--- src/rtl/sample_sequencer_pkg.sv ---
// Shared definitions for the sample sequencer.
// FSM state encoding and default timing constants.
package sample_sequencer_pkg;

   typedef enum logic [2:0] {
      ST_IDLE  = 3'd0,
      ST_START = 3'd1,
      ST_WAIT  = 3'd2,
      ST_LOAD  = 3'd3,
      ST_ERR   = 3'd4
   } state_t;

   localparam int DEF_PERIOD_CYC  = 1000000;
   localparam int DEF_TIMEOUT_CYC = 1000;

   localparam int PER_W = 20;
   localparam int TMO_W = 16;

endpackage

--- src/rtl/tick_counter.sv ---
// Modulo-MODULUS counter with enable; held at zero while disabled.
// Ports: clk, rst (async high), en, tc (terminal count while enabled).
module tick_counter #(
   parameter int MODULUS = 16,
   parameter int WIDTH   = 20
) (
   input  logic clk,
   input  logic rst,
   input  logic en,
   output logic tc
);

   localparam logic [WIDTH-1:0] LAST = WIDTH'(MODULUS - 1);

   logic [WIDTH-1:0] cnt;

   always_ff @(posedge clk or posedge rst) begin
      if (rst)
         cnt <= '0;
      else if (!en)
         cnt <= '0;
      else if (cnt == LAST)
         cnt <= '0;
      else
         cnt <= cnt + WIDTH'(1);
   end

   assign tc = en && (cnt == LAST);

endmodule

--- src/rtl/sample_sequencer.sv ---
// Periodic ADC conversion sequencer with timeout and sticky error flags.
// Ports: Clk_S, Reset_S, Run_S, Clear_S, Adc_Done in; Adc_Start, Load_R,
//   Temp_Valid, Busy, Timeout_Err, Overrun out (all from registers).
module sample_sequencer
   import sample_sequencer_pkg::*;
#(
   parameter int PERIOD_CYC  = DEF_PERIOD_CYC,
   parameter int TIMEOUT_CYC = DEF_TIMEOUT_CYC
) (
   input  logic Clk_S,
   input  logic Reset_S,
   input  logic Run_S,
   input  logic Clear_S,
   input  logic Adc_Done,
   output logic Adc_Start,
   output logic Load_R,
   output logic Temp_Valid,
   output logic Busy,
   output logic Timeout_Err,
   output logic Overrun
);

   localparam logic [TMO_W-1:0] TMO_LAST = TMO_W'(TIMEOUT_CYC - 1);

   state_t           state;
   logic [TMO_W-1:0] tmo_cnt;
   logic             tick;

   tick_counter #(
      .MODULUS (PERIOD_CYC),
      .WIDTH   (PER_W)
   ) u_per (
      .clk (Clk_S),
      .rst (Reset_S),
      .en  (Run_S),
      .tc  (tick)
   );

   always_ff @(posedge Clk_S or posedge Reset_S) begin
      if (Reset_S) begin
         state       <= ST_IDLE;
         tmo_cnt     <= '0;
         Temp_Valid  <= 1'b0;
         Timeout_Err <= 1'b0;
         Overrun     <= 1'b0;
      end else begin
         // clear first so a set event in the same cycle wins
         if (Clear_S) begin
            Timeout_Err <= 1'b0;
            Overrun     <= 1'b0;
         end
         if (tick && state != ST_IDLE)
            Overrun <= 1'b1;
         case (state)
            ST_IDLE:
               if (tick)
                  state <= ST_START;
            ST_START: begin
               tmo_cnt <= '0;
               state   <= ST_WAIT;
            end
            ST_WAIT:
               if (Adc_Done)
                  state <= ST_LOAD;
               else if (tmo_cnt == TMO_LAST)
                  state <= ST_ERR;
               else
                  tmo_cnt <= tmo_cnt + TMO_W'(1);
            ST_LOAD: begin
               Temp_Valid <= 1'b1;
               state      <= ST_IDLE;
            end
            ST_ERR: begin
               Timeout_Err <= 1'b1;
               Temp_Valid  <= 1'b0;
               state       <= ST_IDLE;
            end
            default:
               state <= ST_IDLE;
         endcase
      end
   end

   assign Adc_Start = (state == ST_START);
   assign Load_R    = (state == ST_LOAD);
   assign Busy      = (state == ST_START) || (state == ST_WAIT);

endmodule

--- config.mk ---
export PLATFORM = ihp-sg13g2
export DESIGN_NAME = sample_sequencer
export DESIGN_NICKNAME = d
export VERILOG_FILES = /design/src/rtl/sample_sequencer_pkg.sv /design/src/rtl/tick_counter.sv /design/src/rtl/sample_sequencer.sv
export SDC_FILE = /design/constraint.sdc
export NUM_CORES = 1
export LEC_CHECK = 0
export BUFFER_PORTS_ARGS = -buffer_cell sg13g2_buf_2
export CAP_MARGIN = 20
export CORE_ASPECT_RATIO = 1.1
export CORE_MARGIN = 24
export CORE_UTILIZATION = 60
export CTS_CLUSTER_DIAMETER = 120
export CTS_CLUSTER_SIZE = 8
export DETAILED_ROUTE_END_ITERATION = 12
export MAX_ROUTING_LAYER = Metal4
export PLACE_DENSITY = 0.81
export SYNTH_ARGS = -nofsm -noshare
export SYNTH_HDL_FRONTEND = slang
export SYNTH_SLANG_ARGS = --single-unit
--- constraint.sdc ---
create_clock -name Clk_S -period 1.5 [get_ports Clk_S]
set_input_delay 0.075 -clock Clk_S [delete_from_list [all_inputs] [get_ports Clk_S]]
set_output_delay 0.075 -clock Clk_S [all_outputs]
set_load 0.02 [all_outputs]
---- After elaboration in Yosys (flattened, before gate mapping) ----
Cells that the tools add are included.
storage, ports and cells
  register bits after elaboration ......... 42
  bits in latches ......................... 0
  memory bits (writable) .................. 0
  bits in read-only memories .............. 0
  input port bits ......................... 5
  output and inout bits ................... 6
  logic and storage cells ................. 42
  memories kept ........................... 0
cells by class
  $add $sub $neg .......................... 2
  multipliers ............................. 0
  div/mod/pow operators ................... 0
  $lt $le $gt $ge ......................... 0
  eq/ne operators ......................... 10
  shifts and indexed selects .............. 0
  multiplexer cells ....................... 13
  bitwise gates (word level) .............. 0
  reductions and logical operators ........ 11
operators by type and width
  operator                 number
  $mux W20                 2
  $mux W16                 2
  $pmux W16 S2             1
  $add A20 B1 Y20 const B  1
  $eq A20 B20 Y1 const B   1
  $add A16 B1 Y16 const B  1
  $eq A16 B10 Y1 const B   1
  $mux W3                  3
  $pmux W3 S3              1
  $reduce_bool A2 Y1       4
  $eq A3 B2 Y1 const B     2
  $ne A2 B2 Y1 const B     3
  $eq A3 B1 Y1 const B     1
  $eq A3 B3 Y1 const B     1
  $logic_not A3 Y1         1
  $mux W1                  3
  $ne A3 B3 Y1 const B     1
  $reduce_and A3 Y1        1
  $reduce_bool A3 Y1       1
  $logic_and A1 B1 Y1      2
  $pmux W1 S2              1
  $reduce_and A2 Y1        1
  $logic_or A1 B1 Y1       1

---- Longest topological paths before layout ----
Gate-level depths: netlist of run 1.
  depth in word-level cells ............... 4
  depth in mapped cells ................... 8
  depth with buffers taken out ............ 5

---- Hierarchy ----
From an unflattened synthesis of run 1, not the netlist that was laid out.
second synthesis, totals
  cells, all modules ...................... 242
  area, all modules ....................... 4062.4 um2
by module, submodules not included
  module            instances  cells each  area an instance (um2)
  sample_sequencer  1          130         2157.3
  tick_counter      1          112         1905.1

---- Least setup slack after synthesis of run 1 ----
No wires, ideal clock.
  kind .................................... reg2reg
  start ................................... register tmo_cnt[10]
  end ..................................... register tmo_cnt[9]
  setup time .............................. 127 ps
  data arrival time ....................... 993 ps
  data required time ...................... 1373 ps
  slack ................................... 380 ps
  cell stages (with the launch flop) ...... 8
  buffers on the path ..................... 2
  clock period less this slack ............ 1120 ps
  cell sequence ........................... dfrbpq_1 nor4_2 nand4_1 buf_4 o21ai_1 buf_4 mux2_1 o21ai_1
on the way
  word-level cells in the longest chain between the ends .. 3
ends and longest elaborated chain
  item                         RTL line                source
  start, declared              sample_sequencer.sv:26  logic [TMO_W-1:0] tmo_cnt;
  start signal, assigned       sample_sequencer.sv:68  tmo_cnt <= tmo_cnt + TMO_W'(1);
  $eq A16 B10 Y1               sample_sequencer.sv:65  else if (tmo_cnt == TMO_LAST)
  $ne A2 B2 Y1 (no line)       n/a
  $reduce_and A3 Y1 (no line)  n/a
No other way between the ends.
A chain may end at the register's enable or synchronous reset.

---- Worst setup path after layout of run 1 ----
  start ................................... register tmo_cnt[10]
  end ..................................... register tmo_cnt[2]
Same word-level chain as after synthesis.

==> results by group, run 1 <==
Run status
  • Status: finished, final reports clean

Clock network
  • Root buffer cell: buf_4
  • Post-CTS Resized: 0
  • Max clock buf depth: 2
  • Setup Buffers After CTS: 0
  • Hold_buf cts: 0
  • CTS Sinks: 42
  • Skew-Pair Late Insertion Delay: 0.22 ns
  • TritonCTS clock tree: built
  • H-tree depth: 3
  • CTS Buf Count: 9
  • Clk slew on worst S/H paths: 0.04 ns

Die
  • Row count: 21
  • Die Area: 16,700 um2
  • Area of the placeable core: 6130 um2
  • Die Span Y: 133 um
  • Initial Util: 0.647
  • Die Span X: 126 um
  • Tapcells: 0
  • I/O pins: 11

Place
  • Hpwl dp: 4.07 mm
  • Placed Instances: 243
  • Placer Congestion: 0.605
  • # port buffers: 10

Detailed routing
  • DR WL/cell: 20.9 um
  • Drt total wl: 5.38 mm
  • First-pass DRT Iterations: 4
  • Via count: 1,576
  • Post-route DRC: 0
  • Routed Antenna Nets: 0
  • Initial DRC count: 68
  • Via density: 6.11

STA
  • Slew margin rel.: 0.877
  • Clock skew: 0.00365 ns
  • Final setup fails: 0
  • Hold Vio Cnt, Final: 0
  • F_max: 0.790 GHz
  • Final Cycle Share: 0.844
  • Fin crit period: 1.27 ns
  • Final Max Slew Viols: 0
  • Worst-margin pin slew: 0.308 ns
  • Setup TNS: 0 ns
  • RSZ-0062 raised after global routing: false
  • Max-fanout violation count: 0

Yosys
  • Top cells by area, synth: dfrbpq_1 (52%), xnor2_1 (4.8%), xor2_1 (4.0%)
  • YS warnings: 1
  • Synth Cell Area: 3970 um2
  • #FFs+latches synth: 42
  • Syn_area_per_cell: 17.6 um2
  • Count of different cell masters after synthesis: 32
  • Syn nets: 231
  • Top_reg_cell synth: dfrbpq_1
  • Dominant cell type by area after synthesis: dfrbpq_1
  • Sequential fraction of the synthesis area: 0.518
  • Share of the synthesized area in the top cell type: 0.518
  • Mapped Cells: 226

Global route
  • Largest net degree at the start of global routing: 9
  • GRT overflow: 0
  • Initial antenna violation count: 0
  • First-pass GRT wire length: 9.35 mm
  • GRT Util Overall: 0.0663
  • Vias in the first global route: 1,646

Setup path
  • Worst EP arrival: 1.36 ns
  • Buffers & Inverters on Critical Path: 1
  • Worst-path fanout max: 7
  • Kind of critical path: reg -> reg
  • Crit path max-delay cell type: o21ai_1
  • Crit path max-delay family: compound AO/OA/AOI/OAI gates
  • Crit end category: flip-flop
  • R2R depth: 6
  • WP depth: 6
  • Worst setup SP type: flip-flop
  • Most used cell, CP: o21ai_1
  • CP Cell Sequence: nor4_2 -> nand4_1 -> o21ai_1 -> buf_1 -> o21ai_1 -> a21oi_1
  • Delay of the slowest cell on the worst path: 0.30 ns
  • Worst EP required: 1.60 ns

Final layout
  • Finished Layout Cells: 258
  • Diodes inserted: 0
  • Post-layout util: 0.692
  • Fin nets: 259
  • Share of cells above drive strength 1: 0.120
  • Area delta synth->final: 6.85%

Power
  • Leak: 0.140 uW
  • Peak supply drop: 0.00367 V
  • Power per Cell Area: 481 nW/um2

Worst hold path
  • WHS Path Cells: 3
  • Worst min path class: in -> reg

Run
  • Max cap viols: 0
==> layout make-up <==
cell class	instances	area [um2]
Sequential cell	42	2060
Fill cell	277	1890
Multi-Input combinational cell	163	1730
Timing Repair Buffer	27	230
Clock buffer	9	131
Inverter	11	59.9
Clock inverter	6	32.7
==> cells in the final DEF, fill, tap and decap left out, types with 11 or more instances in the layout <==
cell type  count
buf_1         16
dfrbpq_1      42
nand4_1       12
nand2_1       15
xnor2_1       13
nand3_1       15
and2_1        12
nor2_1        18
inv_1         17
xor2_1        11
o21ai_1       15
==> cells by family (layout without fill, tap and decap cells) <==
| logic type | Yosys count | after routing | share of synthesized area |
|---|---|---|---|
| buf+inv | 21 | 53 | 0.0457 |
| flops | 42 | 42 | 0.518 |
| simple gates | 113 | 113 | 0.282 |
| mux | 2 | 2 | 0.00914 |
| compound gates | 24 | 24 | 0.0571 |
| xor+xnor | 24 | 24 | 0.0877 |
==> synth_stat cells, types with 4 or more instances <==
| cell | instances |
|---|---|
| nor2_1 | 18 |
| a21oi_1 | 6 |
| o21ai_1 | 15 |
| nor2b_1 | 8 |
| nor4_2 | 5 |
| nand3b_1 | 5 |
| xnor2_1 | 13 |
| nor4_1 | 4 |
| inv_1 | 11 |
| xor2_1 | 11 |
| buf_4 | 4 |
| nand2_1 | 15 |
| nand3_1 | 15 |
| dfrbpq_1 | 42 |
| nand4_1 | 12 |
| and2_1 | 12 |
| nand2b_1 | 4 |
==> where the power goes <==
part	internal, uW	switching, uW
Sequential	1510	4.15
Combinational	15.5	23.9
Clock	232	251
==> routing by layer <==
metal	track usage	wire length [um]	share of wire
Metal5	-	0	0
Metal4	0	47	0.0087
Metal3	0.0755	2360	0.44
Metal2	0.121	2970	0.55
==> flip-flops by register name (all words and copies together), names as in the netlist <==
register	cells
Overrun	1
Temp_Valid	1
Timeout_Err	1
state	3
tmo_cnt	16
u_per.cnt	20
==> metrics by stage <==
step                      worst slack [ns]  power (uW)  hold slack (ns)  area (um2)
after floorplan                      0.380        1560            0.178        3970
after global placement               0.268        1580            0.277        4080
after detailed placement             0.245        1580            0.280        4080
after CTS                            0.230        2060           0.0408        4240
after global routing                0.0675        2100           0.0491        4240
final                                0.235        2040           0.0450        4240
==> path summary, 6_finish.rpt <==
check,start,endpoint,slack [ns]
max in group asynchronous,Reset_S,tmo_cnt[4],0.92
worst min register to register,Overrun,Overrun,0.29
worst max-delay path,tmo_cnt[10],tmo_cnt[2],0.23
min in group asynchronous,Reset_S,u_per.cnt[2],0.19
worst max register to register,tmo_cnt[10],tmo_cnt[2],0.23
worst min-delay path,Run_S,Overrun,0.05
==> worst min-delay path: stages <==
cell and delay [ns]:
buf_2 0.07, o21ai_1 0.04, o21ai_1 0.05
(Power assumes the default switching activity.)
==> run 2, diff against run 1 <==
- clock period: 1.5 -> 1.2 ns (I/O delays scaled with it)
==> results by group, run 2 (same netlist as run 1, synthesis figures left out) <==
Run status
  • Status: complete, but fails checks
  • Violated checks: setup timing

Setup path
  • Most used cell, CP: nand4_1
  • CP Cell Sequence: nand4_1 -> buf_2 -> nor4_2 -> nand4_1 -> nor3_1 -> a21o_1
  • Crit end category: flip-flop
  • Delay of the slowest cell on the worst path: 0.24 ns
  • Crit path max-delay family: simple AND/OR/NAND/NOR gates
  • Crit path max-delay cell type: dfrbpq_1
  • Buffers & Inverters on Critical Path: 1
  • Kind of critical path: reg -> reg
  • Worst setup SP type: flip-flop
  • Worst EP arrival: 1.31 ns
  • Worst EP required: 1.31 ns
  • R2R setup slack: -0.003 ns
  • Worst R2R Start: tmo_cnt[4]
  • Worst-path fanout max: 5
  • CP startpoint: tmo_cnt[4]

Final layout
  • Most frequent cells in the layout: dfrbpq_1 (39), buf_1 (36), nor2_1 (18), buf_2 (18), inv_1 (17)
  • Share of cells above drive strength 1: 0.153
  • Post-layout util: 0.729
  • Max reg flops: 20
  • Area delta synth->final: 12.7%
  • Diodes inserted: 0
  • Biggest regs: u_per.cnt x20, tmo_cnt x16, state x3
  • Most common cell after layout, fill and taps aside: dfrbpq_1
  • Fin nets: 288
  • Finished Layout Cells: 287
  • Final Cell Area: 4470 um2
  • Top reg by flops: u_per.cnt

Clock network
  • CTS Buf Count: 9
  • Hold_buf cts: 0
  • Skew-Pair Late Insertion Delay: 0.22 ns
  • CTS Sinks: 42
  • Clk slew on worst S/H paths: 0.04 ns
  • H-tree depth: 3
  • Max clock buf depth: 2
  • Root buffer cell: buf_4
  • TritonCTS clock tree: built

Power
  • Switch share: 0.140
  • Seq pwr share: 0.741
  • Clock share of power: 0.239
  • Peak supply drop: 0.00512 V
  • Leak: 0.125 uW
  • Share of total power in combinational logic: 0.020
  • Int Power: 2200 uW
  • Power per Cell Area: 572 nW/um2
  • P_sw: 359 uW

Detailed routing
  • First-pass DRT Iterations: 4
  • Drt total wl: 6.06 mm
  • WL Metal2: 3.30 mm
  • DR WL Metal4: 124 um
  • Post-route DRC: 0
  • DR top layer: Metal4
  • Initial DRC count: 111
  • DR WL/cell: 21.1 um
  • Via density: 6.00
  • Routed Antenna Nets: 0
  • Via count: 1,722
  • DR WL Metal3: 2.64 mm

Die
  • Area of the placeable core: 6130 um2
  • Die Span X: 126 um
  • Tapcells: 0
  • Initial Util: 0.647
  • Row count: 21
  • Die Area: 16,700 um2
  • Die Span Y: 133 um
  • I/O pins: 11

Global route
  • Initial antenna violation count: 0
  • Largest net degree at the start of global routing: 9
  • GRT overflow: 0
  • GRT Util Overall: 0.0727
  • First-pass GRT wire length: 9.99 mm
  • Vias in the first global route: 1,684

STA
  • Hold Vio Cnt, Final: 0
  • Clock skew: 0.00281 ns
  • Final WS setup: -0.00305 ns
  • Worst-margin pin slew: 0.234 ns
  • Max-fanout violation count: 0
  • Final setup fails: 1
  • Final Max Slew Viols: 0
  • Slew margin rel.: 0.906
  • Final Cycle Share: 1.00
  • Fin crit period: 1.20 ns
  • RSZ-0062 raised after global routing: true
  • F_max: 0.831 GHz
  • Setup TNS: -0.00305 ns

Run
  • Max cap viols: 0

Place
  • # port buffers: 10
  • Placed Instances: 263
  • Placer Congestion: 0.604
  • Placed cell area: 4220 um2
  • Hpwl dp: 4.37 mm
  • Placement Setup Slack: -0.0133 ns

Worst hold path
  • Hold path startpoint: Adc_Done
  • Worst min path class: in -> reg
-- run 2: worst paths after layout --
kind                           endpoint  cells past startpoint
min                            state[0]                      3
max reg2reg                 tmo_cnt[15]                      6
max in group asynchronous       Overrun                      3
min in group asynchronous  u_per.cnt[0]                      2
min reg2reg                     Overrun                      2
max                         tmo_cnt[15]                      6
-- run 2: repair_timing --
item | 4_1_cts | 5_1_grt
endpoints found under the setup margin | 1 | 25
hold endpoints to repair | 0 | 0
setup buffers | 1 | 8
gates cloned | 0 | 0
pin swaps | 1 | 8
gates resized for setup | 0 | 8
-- run 2: worst reg2reg max path, stage delays in order (launching register included) --
cell	delay [ns]
dfrbpq_1	0.24
nand4_1	0.15
buf_2	0.12
nor4_2	0.17
nand4_1	0.18
nor3_1	0.13
a21o_1	0.10
-- run 2: final cells by class --
class | count | area (um2)
clock buffers | 9 | 131
clock inverters | 6 | 32.7
fillers | 274 | 1660
inverters | 11 | 59.9
multi-input cells | 163 | 1730
flip-flops and latches | 42 | 2060
repair buffers | 56 | 454
-- run 2: power groups by stage --
stage / registers [uW] / clock network, uW / logic, uW
global placement: 1920 / 0 / 51.0
floorplan: 1920 / 0 / 30.2
detailed placement: 1920 / 0 / 52.1
CTS: 1890 / 625 / 52.4
global route: 1890 / 691 / 56.9
finish: 1900 / 613 / 51.4
-- run 2: layer usage --
metal / GRT usage / vias to the layer above
Metal5: - / -
Metal4: 0 / 0
Metal3: 0.0785 / 30
Metal2: 0.138 / 770
Metal1: - / 922
-- run 2: stage by stage --
| step | hold WS [ns] | power (uW) |
|---|---|---|
| 4_1_cts | 0.0160 | 2570 |
| 5_1_grt | 0.00915 | 2640 |
| 3_3_place_gp | 0.257 | 1970 |
| 6_report | 0.0235 | 2560 |
| 3_5_place_dp | 0.261 | 1970 |
| 2_1_floorplan | 0.163 | 1950 |
==> run 3, diff against run 2 <==
- CORE_ASPECT_RATIO: 1.1 -> unset
==> results by group, run 3 (same netlist as run 1, synthesis figures left out) <==
Clock network
  • Skew-Pair Late Insertion Delay: 0.23 ns
  • Clk slew on worst S/H paths: 0.04 ns
  • TritonCTS clock tree: built
  • Root buffer cell: buf_4
  • Max clock buf depth: 2
  • CTS Buf Count: 9
  • CTS Sinks: 42
  • Hold_buf cts: 0
  • H-tree depth: 3

Final layout
  • Top reg by flops: u_per.cnt
  • Most frequent cells in the layout: dfrbpq_1 (37), buf_1 (36), nor2_1 (18), buf_2 (18), inv_1 (17)
  • Fill cells: 264
  • Biggest regs: u_per.cnt x20, tmo_cnt x16, state x3
  • Post-layout util: 0.742
  • Share of cells above drive strength 1: 0.175
  • Max reg flops: 20
  • Fin nets: 292
  • Area delta synth->final: 14.5%
  • Most common cell after layout, fill and taps aside: dfrbpq_1
  • Diodes inserted: 0

Detailed routing
  • DR WL/cell: 21.5 um
  • Post-route DRC: 0
  • DR WL Metal3: 3.00 mm
  • DR WL Metal4: 150 um
  • Via count: 1,728
  • Via density: 5.94
  • Initial DRC count: 87
  • Drt total wl: 6.25 mm
  • Routed Antenna Nets: 0
  • WL Metal2: 3.09 mm
  • First-pass DRT Iterations: 4

STA
  • Clock skew: 0.00686 ns
  • Final WS setup: 0.0256 ns
  • Final setup fails: 0
  • Final Cycle Share: 0.979
  • Slew margin rel.: 0.909
  • Max-fanout violation count: 0
  • Fin crit period: 1.17 ns
  • Worst-margin pin slew: 0.229 ns
  • Hold Vio Cnt, Final: 0
  • F_max: 0.851 GHz
  • Setup TNS: 0 ns
  • Final Max Slew Viols: 0

Setup path
  • CP Cell Sequence: and3_1 -> nand4_1 -> o21ai_1 -> buf_4 -> buf_1 -> o21ai_1 -> a21oi_1
  • Most used cell, CP: o21ai_1
  • Worst R2R Start: tmo_cnt[8]
  • CP startpoint: tmo_cnt[8]
  • Kind of critical path: reg -> reg
  • Crit end category: flip-flop
  • R2R depth: 7
  • Crit path max-delay family: compound AO/OA/AOI/OAI gates
  • CP Capture Point: tmo_cnt[1]
  • R2R setup slack: 0.03 ns
  • Worst EP arrival: 1.28 ns
  • Delay of the slowest cell on the worst path: 0.21 ns
  • Worst r2r dst: tmo_cnt[1]
  • Worst-path fanout max: 7
  • WP depth: 7
  • Worst setup SP type: flip-flop
  • Buffers & Inverters on Critical Path: 2
  • Worst EP required: 1.31 ns
  • Crit path max-delay cell type: dfrbpq_2

Global route
  • GRT Util Overall: 0.0752
  • GRT overflow: 0
  • Vias in the first global route: 1,789
  • Initial antenna violation count: 0
  • Largest net degree at the start of global routing: 9
  • First-pass GRT wire length: 9.94 mm

Die
  • Initial Util: 0.648
  • Tapcells: 0
  • Die Area: 16,700 um2
  • Area of the placeable core: 6130 um2
  • Die Span X: 129 um
  • I/O pins: 11
  • Row count: 20
  • Die Span Y: 129 um

Worst hold path
  • Hold path startpoint: Adc_Done
  • Worst min path class: in -> reg

Power
  • Power per Cell Area: 565 nW/um2
  • Peak supply drop: 0.00420 V
  • Total power: 2570 uW
  • Leak: 0.125 uW

Place
  • Hpwl dp: 4.38 mm
  • Placement Setup Slack: -0.00598 ns
  • # port buffers: 10
  • Placer Congestion: 0.585

Run status
  • Status: finished, final reports clean

Run
  • Max cap viols: 0
==> run 3: worst min-delay path, stage by stage <==
cell and delay (ns):
buf_2 0.07, nand3_1 0.05, o21ai_1 0.04
==> run 3: worst min path at each step <==
stage	endpoint	cells past startpoint
2_1_floorplan	state[0]	2
4_1_cts	u_per.cnt[7]	2
3_5_place_dp	u_per.cnt[7]	2
5_1_grt	u_per.cnt[7]	2
3_3_place_gp	u_per.cnt[7]	2
6_report	state[0]	3
==> run 3: cell type report <==
class / count / area, um2 / share of cell area
timing repair buffer: 60 / 521 / 0.114
clock buffer: 9 / 131 / 0.0287
inverter: 11 / 59.9 / 0.0132
clock inverter: 6 / 32.7 / 0.00718
sequential: 42 / 2070 / 0.454
multi-input combinational: 163 / 1740 / 0.382
==> run 3: metal layers <==
metal,share of wire,GRT usage,vias to the layer above
Metal1,-,-,927
Metal2,0.49,0.131,772
Metal3,0.48,0.0904,29
Metal4,0.024,0,0
Metal5,0,-,-
==> run 3: power breakdown <==
group / internal (uW) / switching (uW) / total, uW
combinational: 22.1 / 33.6 / 55.7
sequential: 1890 / 4.44 / 1900
clock: 291 / 327 / 618
total: 2210 / 365 / 2570
==> run 3: timing repair <==
item | CTS | global route
setup buffers | 4 | 9
pin swaps | 2 | 8
hold endpoints to repair | 0 | 0
resized for setup | 0 | 13
setup endpoints to repair | 5 | 20
==> run 3: per-stage QoR <==
stage	instances	hold slack [ns]	cell area [um2]
after floorplan	226	0.163	3970
after global placement	263	0.259	4240
after detailed placement	263	0.265	4240
after CTS	282	0.0232	4440
after global routing	291	0.0105	4550
final	291	0.0318	4550
